$ cat config.mk
export PLATFORM = ihp-sg13g2
export DESIGN_NAME = instr_loader_flat
export DESIGN_NICKNAME = d
export VERILOG_FILES = /design/src/rtl/instr_loader_pkg.sv /design/src/rtl/instr_loader_if.sv /design/src/rtl/instr_packer.sv /design/src/rtl/instr_loader.sv /design/src/flat_wrapper.sv
export SDC_FILE = /design/constraint.sdc
export NUM_CORES = 1
export LEC_CHECK = 0
export BUFFER_PORTS_ARGS = -buffer_cell sg13g2_buf_2
export CELL_PAD_IN_SITES_DETAIL_PLACEMENT = 1
export CELL_PAD_IN_SITES_GLOBAL_PLACEMENT = 1
export CORE_ASPECT_RATIO = 1.2
export CORE_UTILIZATION = 35
export DETAILED_ROUTE_END_ITERATION = 8
export PLACE_DENSITY_LB_ADDON = 0.1
export SYNTH_ARGS = -nofsm -noshare
export SYNTH_HDL_FRONTEND = slang
export SYNTH_SLANG_ARGS = --single-unit
$ cat constraint.sdc
create_clock -name clk -period 1.3 [get_ports clk]
set_input_delay 0.13 -clock clk [delete_from_list [all_inputs] [get_ports clk]]
set_output_delay 0.13 -clock clk [all_outputs]
set_load 0.03 [all_outputs]
$ cat src/rtl/instr_loader_pkg.sv
// Shared constants and FSM state type for the instruction loader and its packer.
package instr_loader_pkg;

    localparam logic [1:0]  OP_DP     = 2'b00;
    localparam logic [1:0]  OP_MEM    = 2'b01;
    localparam logic [1:0]  OP_BR     = 2'b10;
    localparam logic [1:0]  OP_ILL    = 2'b11;

    localparam logic [31:0] HALT_WORD = 32'hEAFF_FFFE;
    localparam logic [3:0]  COND_AL   = 4'hE;

    typedef enum logic [1:0] {
        IDLE,
        LOAD,
        HALT,
        DONE
    } state_t;

endpackage

$ cat src/rtl/instr_loader_if.sv
// Field-level instruction request channel from the boot/self-test sequencer to the loader.
interface instr_loader_if;
    logic        req_valid;
    logic        req_ready;
    logic [1:0]  req_op;
    logic [3:0]  req_cond;
    logic [5:0]  req_funct;
    logic [3:0]  req_rn;
    logic [3:0]  req_rd;
    logic [11:0] req_src2;
    logic [23:0] req_imm24;

    modport master (
        output req_valid, req_op, req_cond, req_funct, req_rn, req_rd, req_src2, req_imm24,
        input  req_ready
    );

    modport slave (
        input  req_valid, req_op, req_cond, req_funct, req_rn, req_rd, req_src2, req_imm24,
        output req_ready
    );
endinterface

$ cat src/rtl/instr_packer.sv
// Combinational field-to-word packer for ARM data-proc, memory and branch encodings.
module instr_packer
    import instr_loader_pkg::*;
(
    input  logic [1:0]  op,
    input  logic [3:0]  cond,
    input  logic [5:0]  funct,
    input  logic [3:0]  rn,
    input  logic [3:0]  rd,
    input  logic [11:0] src2,
    input  logic [23:0] imm24,
    output logic [31:0] word,
    output logic        illegal
);

    always_comb begin
        // Branch keeps only the link bit from funct; everything else packs verbatim.
        if (op == OP_BR) word = {cond, OP_BR, 1'b1, funct[4], imm24};
        else             word = {cond, op, funct, rn, rd, src2};
    end

    assign illegal = (op == OP_ILL);

endmodule

$ cat src/rtl/instr_loader.sv
// Packs field requests into instruction words, writes them to imem and closes each program with a halt.
// Optional build macro: INSTR_LOADER_CHECK_EN (drop op=11 requests and flag err_illegal).
module instr_loader
    import instr_loader_pkg::*;
#(
    parameter int DEPTH  = 64,
    parameter int ADDR_W = $clog2(DEPTH)
) (
    input  logic              clk,
    input  logic              reset,
    input  logic              load_start,
    input  logic              load_end,
    instr_loader_if.slave     req,
    output logic              imem_we,
    output logic [ADDR_W-1:0] imem_addr,
    output logic [31:0]       imem_wdata,
    output logic [ADDR_W:0]   word_count,
    output logic              done,
    output logic              full,
    output logic              err_illegal
);

    state_t      state, state_n;
    logic        hpend, hpend_n;
    logic        acc, ill, wr_req;
    logic        do_req, do_halt, restart;
    logic [31:0] pk_word;

    instr_packer u_pack (
        .op      (req.req_op),
        .cond    (req.req_cond),
        .funct   (req.req_funct),
        .rn      (req.req_rn),
        .rd      (req.req_rd),
        .src2    (req.req_src2),
        .imm24   (req.req_imm24),
        .word    (pk_word),
        .illegal (ill)
    );

    assign full          = (word_count == (ADDR_W+1)'(DEPTH));
    assign req.req_ready = (state == LOAD) && !full;
    assign done          = (state == DONE);
    assign acc           = req.req_valid && req.req_ready;

`ifdef INSTR_LOADER_CHECK_EN
    assign wr_req = acc && !ill;
`else
    logic unused_ill;
    assign wr_req     = acc;
    assign unused_ill = ill;
`endif

    always_ff @(posedge clk) begin
        if (reset) begin
            state <= IDLE;
            hpend <= 1'b0;
        end else begin
            state <= state_n;
            hpend <= hpend_n;
        end
    end

    always_comb begin
        state_n = state;
        hpend_n = hpend;
        do_req  = 1'b0;
        do_halt = 1'b0;
        restart = 1'b0;
        case (state)
            IDLE: begin
                if (load_start) begin
                    restart = 1'b1;
                    state_n = LOAD;
                end
            end
            LOAD: begin
                if (load_start) begin
                    restart = 1'b1;
                end else begin
                    do_req = wr_req;
                    if (load_end) begin
                        if (full) begin
                            state_n = DONE;
                        end else if (acc) begin
                            // Request word goes out first; halt follows next cycle.
                            state_n = HALT;
                            hpend_n = 1'b1;
                        end else begin
                            do_halt = 1'b1;
                            state_n = HALT;
                            hpend_n = 1'b0;
                        end
                    end
                end
            end
            HALT: begin
                if (load_start) begin
                    restart = 1'b1;
                    state_n = LOAD;
                end else if (hpend && !full) begin
                    do_halt = 1'b1;
                    hpend_n = 1'b0;
                end else begin
                    state_n = DONE;
                end
            end
            DONE: begin
                if (load_start) begin
                    restart = 1'b1;
                    state_n = LOAD;
                end
            end
            default: state_n = IDLE;
        endcase
    end

    always_ff @(posedge clk) begin
        if (reset) begin
            imem_we     <= 1'b0;
            imem_addr   <= '0;
            imem_wdata  <= '0;
            word_count  <= '0;
            err_illegal <= 1'b0;
        end else begin
            imem_we <= do_req || do_halt;
            if (do_req || do_halt) begin
                imem_addr  <= word_count[ADDR_W-1:0];
                imem_wdata <= do_req ? pk_word : HALT_WORD;
            end
            if (restart)                word_count <= '0;
            else if (do_req || do_halt) word_count <= word_count + 1'b1;
`ifdef INSTR_LOADER_CHECK_EN
            if (restart)         err_illegal <= 1'b0;
            else if (acc && ill) err_illegal <= 1'b1;
`else
            err_illegal <= 1'b0;
`endif
        end
    end

endmodule

$ cat src/flat_wrapper.sv
// flat-port wrapper written by rule: the top's interface ports become plain ports
module instr_loader_flat import instr_loader_pkg::*;
#(
    parameter int DEPTH  = 64,
    parameter int ADDR_W = $clog2(DEPTH)
)
  (clk, reset, load_start, load_end, imem_we, imem_addr, imem_wdata, word_count, done, full, err_illegal, req_req_valid, req_req_op, req_req_cond, req_req_funct, req_req_rn, req_req_rd, req_req_src2, req_req_imm24, req_req_ready);
  instr_loader_if req_i ();
  input  logic clk;
  input  logic reset;
  input  logic load_start;
  input  logic load_end;
  output logic imem_we;
  output logic [ADDR_W-1:0] imem_addr;
  output logic [31:0] imem_wdata;
  output logic [ADDR_W:0] word_count;
  output logic done;
  output logic full;
  output logic err_illegal;
  input wire logic [$bits(req_i.req_valid)-1:0] req_req_valid;
  input wire logic [$bits(req_i.req_op)-1:0] req_req_op;
  input wire logic [$bits(req_i.req_cond)-1:0] req_req_cond;
  input wire logic [$bits(req_i.req_funct)-1:0] req_req_funct;
  input wire logic [$bits(req_i.req_rn)-1:0] req_req_rn;
  input wire logic [$bits(req_i.req_rd)-1:0] req_req_rd;
  input wire logic [$bits(req_i.req_src2)-1:0] req_req_src2;
  input wire logic [$bits(req_i.req_imm24)-1:0] req_req_imm24;
  output wire logic [$bits(req_i.req_ready)-1:0] req_req_ready;
  assign req_i.req_valid = req_req_valid;
  assign req_i.req_op = req_req_op;
  assign req_i.req_cond = req_req_cond;
  assign req_i.req_funct = req_req_funct;
  assign req_i.req_rn = req_req_rn;
  assign req_i.req_rd = req_req_rd;
  assign req_i.req_src2 = req_req_src2;
  assign req_i.req_imm24 = req_req_imm24;
  assign req_req_ready = req_i.req_ready;
  instr_loader #(.DEPTH(DEPTH), .ADDR_W(ADDR_W)) u_core (.clk(clk), .reset(reset), .load_start(load_start), .load_end(load_end), .req(req_i), .imem_we(imem_we), .imem_addr(imem_addr), .imem_wdata(imem_wdata), .word_count(word_count), .done(done), .full(full), .err_illegal(err_illegal));
endmodule
==> impl_summary.log, run 1 <==
INFO  metric floorplan_die_height = 161 µm
INFO  metric wl_metal4 = 56 µm
INFO  metric yosysTopAreaCell = sg13g2_dfrbpq_1
INFO  metric io_pins = 111
INFO  metric fin_area = 6210 µm²
INFO  metric final.min_clock_period = 1200 ps
INFO  metric post_route_cells_drive_above_1_share = 28.6%
INFO  metric start_util = 36.5%
INFO  metric post-route-worst-setup-slack = 103 ps
INFO  metric worst_slew_pin_slew = 190 ps
INFO  metric first_pass_grt_wire_length = 17,500 µm
INFO  metric worst-r2r-setup-slack = 100 ps
INFO  metric buffers_from_clock_root_to_sink_at_most = 2
INFO  metric path_class = register to register
INFO  metric grt.overflow.total = 0
INFO  metric finalHoldViolations = 0
INFO  metric layout_common_cells = sg13g2_buf_2, sg13g2_tiehi, sg13g2_dfrbpq_1
INFO  metric cts_buffers = 9
INFO  metric drt_pass1_iterations = 4
INFO  metric place_area = 6010 µm²
INFO  metric place_ws = -8.97 ps
INFO  metric wl_metal2 = 7030 µm
INFO  metric num_vias = 2,335
INFO  metric worst-path-max-fanout = 8
INFO  metric floorplan.die.width = 140 µm
INFO  metric worst_setup_hold_path_clk_slew = 50 ps
INFO  metric violation_count_after_the_first_detailed_routing_iteration = 99
INFO  metric total_drc_errors_in_the_routed_layout = 0
INFO  metric synth-seq-area-share = 52.3%
INFO  metric cts.root.buffer_cell = sg13g2_buf_4
INFO  metric detail_route.wirelength = 11,500 µm
INFO  metric ordered_list_of_cells_on_the_worst_path = nor2b_2, a22oi_1, or3_2, buf_2, a221oi_1
INFO  metric post_synth_main_area_contributors = sg13g2_dfrbpq_1, sg13g2_a221oi_1, sg13g2_o21ai_1, sg13g2_mux2_1, sg13g2_nand2b_1
INFO  metric dpl.cell_count = 446
INFO  metric vias_per_cell = 5.02
INFO  metric crit_path_launch_type = register
INFO  metric finalSetupViolCount = 0
INFO  metric finalHoldWorstSlack = 53.3 ps
INFO  metric grt_use_total = 7.00%
INFO  metric area_growth_syn_to_layout = 35.3%
INFO  metric slew-limit-headroom = 92.4%
INFO  metric place.port_buffers = 109
INFO  metric finalClockSkew = 7.42 ps
INFO  metric numClockSinks = 49
INFO  metric postSynthCellCount = 277
INFO  metric critPathRequiredTime = 1380 ps
INFO  metric floorplan.tapcells = 0
INFO  metric antennaDiodeCount = 0
INFO  metric fill_cells = 925
INFO  metric max_cap_viol_count = 0
INFO  metric ys_seq_elements = 49
INFO  metric routed_wire_length_per_instance = 24.7 µm
INFO  metric status = finished, final reports clean
INFO  metric power.leakage = 0.383 µW
INFO  metric synth_area_per_cell = 16.6 µm²
INFO  metric placeableCoreArea = 12,600 µm²
INFO  metric layout.cells.non_filler = 465
INFO  metric antenna_found_initial = 0
INFO  metric worst_skew_pair.late_latency = 230 ps
INFO  metric cts_htree_levels = 3
INFO  metric cts_tree = done
INFO  metric final-max-slew-violation-count = 0
INFO  metric first_global_vias = 2,581
INFO  metric synth_top_area_share = 52.3%
INFO  metric antenna_viol_nets_final = 0
INFO  metric cp.arrival = 1280 ps
INFO  metric worst_path_largest_cell_delay = 250 ps
INFO  metric crit-reg2reg-capture = u_core.imem_wdata[13]
INFO  metric timing.rr.start = u_core.state[0]
INFO  metric timing.hold.worst.class = input port to register
INFO  metric synth.yosys.warnings = 1
INFO  metric cp-end-kind = register
INFO  metric synth_area = 4590 µm²
INFO  metric grt_max_degree = 9
INFO  metric hold_end = u_core.state[0]
INFO  metric whs_path_depth = 2
INFO  metric power_per_cell_area = 497 nW/µm²
INFO  metric synth_cell_type_count = 27
INFO  metric fmax = 835 MHz
INFO  metric slowest_stage = sg13g2_or3_2
INFO  metric max_fanout_violation_count = 0
INFO  metric most_frequent_standard_cell_in_the_layout_excluding_fill_and_tap_cells = sg13g2_buf_2
INFO  metric gp_routability_congestion = 0.505
INFO  metric power.ir.vdd_worst = 5.26 mV
INFO  metric floorplan.die_area = 22,400 µm²
INFO  metric detailedPlacementHpwl = 9450 µm
INFO  metric reg2regPathDepth = 5
INFO  metric placement_rows = 32
INFO  metric metal3_wirelength = 4400 µm
INFO  metric final.period_utilization = 92.1%
INFO  metric hold_path_startpoint = reset
INFO  metric fin_total_pwr = 3090 µW
INFO  metric fin_nets = 521
==> through the flow <==
stage	utilization [%]	TNS, ps
after floorplan	-	0
after global placement	47.7	0
after detailed placement	47.7	-30.1
after CTS	49.1	0
after global routing	49.3	-11.5
final	49.3	0
==> how the worst max path moves through the flow <==
stage                               startpoint               endpoint  slack [ps]
after floorplan           u_core.word_count[1]  u_core.imem_wdata[17]          60
after global placement    u_core.word_count[0]  u_core.imem_wdata[11]          50
after detailed placement       u_core.state[0]  u_core.imem_wdata[20]          -9
after CTS                      u_core.state[0]  u_core.imem_wdata[27]          20
after global routing      u_core.word_count[4]   u_core.imem_wdata[3]          -3
final                          u_core.state[0]  u_core.imem_wdata[13]         100
==> critical path: cells and delay by family (launching register included) <==
kind / cells / cell delay, ps
compound gates: 2 / 290
simple gates: 2 / 390
flops: 1 / 230
buf+inv: 1 / 140
==> repair_timing <==
item	4_1_cts	5_1_grt
gates resized for setup	3	5
hold buffers	0	0
pin swaps	0	1
setup buffers	0	3
setup endpoints to repair	15	25
endpoints found under the hold margin	0	0
==> area by class of cell <==
cell class	count	area [µm²]	share of cell area (%)
Clock inverter	7	38.1	0.613
Inverter	38	209	3.36
Multi-Input combinational cell	167	1790	28.8
Sequential cell	49	2400	38.7
Tie cell	50	363	5.84
Timing Repair Buffer	145	1280	20.7
Clock buffer	9	131	2.10
==> state kept, by name (all words and copies together), names as in the netlist <==
signal and flops:
u_core.state 2, u_core.imem_addr 6, u_core.word_count 7, u_core.hpend 1
u_core.imem_we 1, u_core.imem_wdata 32
==> kinds of logic (layout without fill, tap and decap cells) <==
group / count (synthesis) / in the layout / synth area share, %
AND/OR/NAND/NOR: 90 / 90 / 17.7
AO/OA/AOI/OAI: 64 / 64 / 16.0
buffers and inverters: 59 / 199 / 8.57
flip-flops: 49 / 49 / 52.3
multiplexers: 13 / 13 / 5.13
other: 2 / 50 / 0.316
==> cells in the mapped netlist <==
| cell type | number |
|---|---|
| sg13g2_dfrbpq_1 | 49 |
| sg13g2_inv_1 | 37 |
| sg13g2_o21ai_1 | 30 |
| sg13g2_a221oi_1 | 28 |
| sg13g2_nand2b_1 | 24 |
| sg13g2_mux2_1 | 13 |
| sg13g2_nor2_1 | 13 |
| sg13g2_buf_1 | 12 |
| sg13g2_nor2b_1 | 12 |
| sg13g2_nor3_1 | 9 |
| sg13g2_and2_1 | 8 |
| sg13g2_nand2_1 | 8 |
| sg13g2_buf_2 | 6 |
| sg13g2_a21oi_1 | 5 |
| sg13g2_nand4_1 | 5 |
| sg13g2_buf_4 | 3 |
| sg13g2_and3_1 | 2 |
| sg13g2_nand3_1 | 2 |
| sg13g2_or2_1 | 2 |
| sg13g2_or3_1 | 2 |
| sg13g2_a22oi_1 | 1 |
| sg13g2_inv_2 | 1 |
| sg13g2_nand3b_1 | 1 |
| sg13g2_nor2b_2 | 1 |
| sg13g2_or4_1 | 1 |
| sg13g2_tiehi | 1 |
| sg13g2_tielo | 1 |
==> power by group <==
group | internal (µW) | total [µW] | switching, µW
clock network | 272 | 618 | 346
logic | 150 | 351 | 201
registers | 2100 | 2120 | 18.3
==> layer usage <==
layer | global-route usage, % | vias to the layer above | share of wire (%)
Metal4 | 0 | 0 | 0.49
Metal2 | 19.5 | 1014 | 61
Metal5 | 0 | - | 0
Metal1 | - | 1311 | -
Metal3 | 9.65 | 10 | 38
Power figures use the tool's default switching activity.
==> inputs of run 2 (changes only) <==
Settings changed: ABC_AREA set to 1, CORE_MARGIN set to 20, MAX_ROUTING_LAYER set to Metal4.
==> impl_summary.log, run 2 <==
INFO  metric status = finished, final reports clean (unchanged)
INFO  metric vias_per_cell = 4.72 (was 5.02)
INFO  metric synth-seq-area-share = 50.2% (was 52.3%)
INFO  metric finalHoldViolations = 0 (unchanged)
INFO  metric violation_count_after_the_first_detailed_routing_iteration = 79 (was 99)
INFO  metric max_fanout_violation_count = 0 (unchanged)
INFO  metric cts.root.buffer_cell = sg13g2_buf_4 (unchanged)
INFO  metric worst_skew_pair.late_latency = 240 ps (was 230 ps)
INFO  metric worst_slew_pin_slew = 195 ps (was 190 ps)
INFO  metric buffers_from_clock_root_to_sink_at_most = 2 (unchanged)
INFO  metric gp_routability_congestion = 0.686 (was 0.505)
INFO  metric final-max-slew-violation-count = 0 (unchanged)
INFO  metric ordered_list_of_cells_on_the_worst_path = nor2_2, nand2_1, nor2_2, nor2b_2, nand3_1, buf_2, buf_2, buf_4, nor2b_1, nor3_1 (was nor2b_2, a22oi_1, or3_2, buf_2, a221oi_1)
INFO  metric io_pins = 111 (unchanged)
INFO  metric ys_dominant_reg_cell = sg13g2_dfrbpq_1 (unchanged)
INFO  metric start_util = 36.1% (was 36.5%)
INFO  metric finalHoldWorstSlack = 71.3 ps (was 53.3 ps)
INFO  metric postSynthCellCount = 322 (was 277)
INFO  metric crit_path_launch_type = register (unchanged)
INFO  metric grt.overflow.total = 0 (unchanged)
INFO  metric dpl.cell_count = 493 (was 446)
INFO  metric place_area = 6200 µm² (was 6010 µm²)
INFO  metric power.leakage = 0.402 µW (was 0.383 µW)
INFO  metric largest_reg_flops = 32 (unchanged)
INFO  metric post_cts_hold_buffer_count = 0 (unchanged)
INFO  metric worst-path-max-fanout = 8 (unchanged)
INFO  metric power_per_cell_area = 518 nW/µm² (was 497 nW/µm²)
INFO  metric cts_buffers = 9 (unchanged)
INFO  metric first_pass_grt_wire_length = 18,100 µm (was 17,500 µm)
INFO  metric final_core_util = 48.5% (was 49.3%)
INFO  metric cp.arrival = 1290 ps (was 1280 ps)
INFO  metric ys_seq_elements = 49 (unchanged)
INFO  metric floorplan.die.width = 147 µm (was 140 µm)
INFO  metric synth_area = 4780 µm² (was 4590 µm²)
INFO  metric slew-limit-headroom = 92.2% (was 92.4%)
INFO  metric antenna_viol_nets_final = 0 (unchanged)
INFO  metric place.port_buffers = 109 (unchanged)
INFO  metric area_growth_syn_to_layout = 34.3% (was 35.3%)
INFO  metric synth_cell_type_count = 26 (was 27)
INFO  metric routed_wire_length_per_instance = 23.1 µm (was 24.7 µm)
INFO  metric placeableCoreArea = 13,200 µm² (was 12,600 µm²)
INFO  metric final.min_clock_period = 1190 ps (was 1200 ps)
INFO  metric finalClockSkew = 7.96 ps (was 7.42 ps)
INFO  metric layout.cells.non_filler = 510 (was 465)
INFO  metric final.period_utilization = 91.8% (was 92.1%)
INFO  metric floorplan.tapcells = 0 (unchanged)
INFO  metric grt_max_degree = 9 (unchanged)
INFO  metric layout_common_cells = sg13g2_buf_2, sg13g2_nor2b_1, sg13g2_tiehi (was sg13g2_buf_2, sg13g2_tiehi, sg13g2_dfrbpq_1)
INFO  metric grt_use_total = 9.21% (was 7.00%)
INFO  metric antennaDiodeCount = 0 (unchanged)
INFO  metric synth.most_common_cell = sg13g2_nor2b_1 (was sg13g2_dfrbpq_1)
INFO  metric rsz_0062_raised_after_global_routing = no
INFO  metric cp-end-kind = register (unchanged)
INFO  metric fin_nets = 566 (was 521)
INFO  metric fin_area = 6420 µm² (was 6210 µm²)
INFO  metric largest_register = u_core.imem_wdata (unchanged)
INFO  metric numClockSinks = 49 (unchanged)
INFO  metric drt_pass1_iterations = 4 (unchanged)
INFO  metric num_vias = 2,407 (was 2,335)
INFO  metric detail_route.wirelength = 11,800 µm (was 11,500 µm)
INFO  metric path_class = register to register (unchanged)
INFO  metric yosysTopAreaCell = sg13g2_dfrbpq_1 (unchanged)
INFO  metric synth_top_area_share = 50.2% (was 52.3%)
INFO  metric critPathRequiredTime = 1400 ps (was 1380 ps)
INFO  metric floorplan.die_area = 24,600 µm² (was 22,400 µm²)
INFO  metric most_frequent_standard_cell_in_the_layout_excluding_fill_and_tap_cells = sg13g2_buf_2 (unchanged)
INFO  metric power.ir.vdd_worst = 6.51 mV (was 5.26 mV)
INFO  metric total_drc_errors_in_the_routed_layout = 0 (unchanged)
INFO  metric worst_path_largest_cell_delay = 210 ps (was 250 ps)
INFO  metric synth_commonest_cells = sg13g2_nor2b_1, sg13g2_dfrbpq_1, sg13g2_nor2_1 (was sg13g2_dfrbpq_1, sg13g2_inv_1, sg13g2_o21ai_1)
INFO  metric final_total_negative_setup_slack = 0 ps (unchanged)
INFO  metric floorplan_die_height = 168 µm (was 161 µm)
INFO  metric cts_tree = done (unchanged)
INFO  metric cts_htree_levels = 3 (unchanged)
INFO  metric max_cap_viol_count = 0 (unchanged)
INFO  metric worst_setup_hold_path_clk_slew = 50 ps (about the same)
INFO  metric finalSetupViolCount = 0 (unchanged)
INFO  metric synth.yosys.warnings = 1 (unchanged)
INFO  metric antenna_found_initial = 0 (unchanged)
INFO  metric synth_area_per_cell = 14.8 µm² (was 16.6 µm²)
INFO  metric first_global_vias = 2,733 (was 2,581)
INFO  metric post_synth_main_area_contributors = sg13g2_dfrbpq_1, sg13g2_nor2b_1, sg13g2_a21oi_1, sg13g2_nor2_1, sg13g2_nor3_1 (was sg13g2_dfrbpq_1, sg13g2_a221oi_1, sg13g2_o21ai_1, sg13g2_mux2_1, sg13g2_nand2b_1)
INFO  metric slowest_stage = sg13g2_dfrbpq_2 (was sg13g2_or3_2)
INFO  metric largest_registers = u_core.imem_wdata (32), u_core.word_count (7), u_core.imem_addr (6) (unchanged)
INFO  metric timing.hold.worst.class = input port to register (unchanged)
INFO  metric placement_rows = 33 (was 32)
INFO  metric post_route_cells_drive_above_1_share = 29.8% (was 28.6%)
INFO  metric fmax = 838 MHz (was 835 MHz)
INFO  metric detailedPlacementHpwl = 9930 µm (was 9450 µm)
-- run 2: cell count changes after synthesis, sizes merged, moves of 5 or more --
| cell | before | now |
|---|---|---|
| nor2b | 13 | 52 |
| nor2 | 13 | 48 |
| a21oi | 5 | 39 |
| a221oi | 28 | 1 |
| nand2 | 8 | 32 |
| o21ai | 30 | 6 |
| nand2b | 24 | 1 |
| inv | 38 | 20 |
| nor3 | 9 | 26 |
| nand3 | 2 | 16 |
| mux2 | 13 | 1 |
| and2 | 8 | 1 |
| nand4 | 5 | 0 |
| xnor2 | 0 | 5 |
-- run 2: area by class of cell --
class / instances / area, µm²
Fill cell: 1017 / 6810
Multi-Input combinational cell: 230 / 2040
Sequential cell: 49 / 2410
Clock inverter: 7 / 38.1
Timing Repair Buffer: 145 / 1330
Inverter: 20 / 112
Tie cell: 50 / 363
Clock buffer: 9 / 131
-- run 2: critical path: cells and delay by family (launching register included) --
kind / cells / cell delay (ps)
buffers and inverters: 3 / 360
DFF: 1 / 210
and+or+nand+nor: 7 / 490
-- run 2: routing by layer --
metal / wire length, µm / track usage, % / vias up
Metal3: 4870 / 9.94 / 6
Metal2: 6870 / 17.5 / 1006
Metal1: - / - / 1395
Metal5: 0 / - / -
Metal4: 21 / 0 / 0
-- run 2: logic make-up (layout without fill, tap and decap cells) --
family,after synthesis,after routing,synth area share [%]
and+or+nand+nor,178,178,31.4
DFF,49,49,50.2
AOI/OAI and AO/OA,46,46,8.84
buffers and inverters,41,181,7.32
xor gates and xnor gates,5,5,1.52
other,2,50,0.304
muxes,1,1,0.380
-- run 2: path summary, 6_finish.rpt --
path                                            start                     to  slack (ps)  depth (start not counted)
worst min-delay path                            reset           u_core.hpend          70                          2
worst max register to register   u_core.word_count[0]  u_core.imem_wdata[10]         110                         10
worst min register to register  u_core.imem_wdata[29]  u_core.imem_wdata[29]         290                          2
worst max-delay path             u_core.word_count[0]  u_core.imem_wdata[10]         110                         10
-- run 2: metrics by stage --
| stage | power [µW] | setup slack (ps) |
|---|---|---|
| 6_report | 3330 | 107 |
| 5_1_grt | 3480 | 2.67 |
| 4_1_cts | 3360 | 7.04 |
| 3_5_place_dp | 2740 | 11.8 |
| 3_3_place_gp | 2730 | 72.3 |
| 2_1_floorplan | 2530 | 10.0 |
-- run 2: repair_timing --
| action | 4_1_cts | 5_1_grt |
|---|---|---|
| pin swaps | 0 | 1 |
| setup endpoints to repair | 1 | 31 |
| setup buffers | 0 | 1 |
| gates resized for setup | 1 | 13 |
-- run 2: report_power, final --
part           switching, µW  total [µW]  internal [µW]
sequential              32.5        2190           2160
clock                    346         618            272
combinational            292         518            226
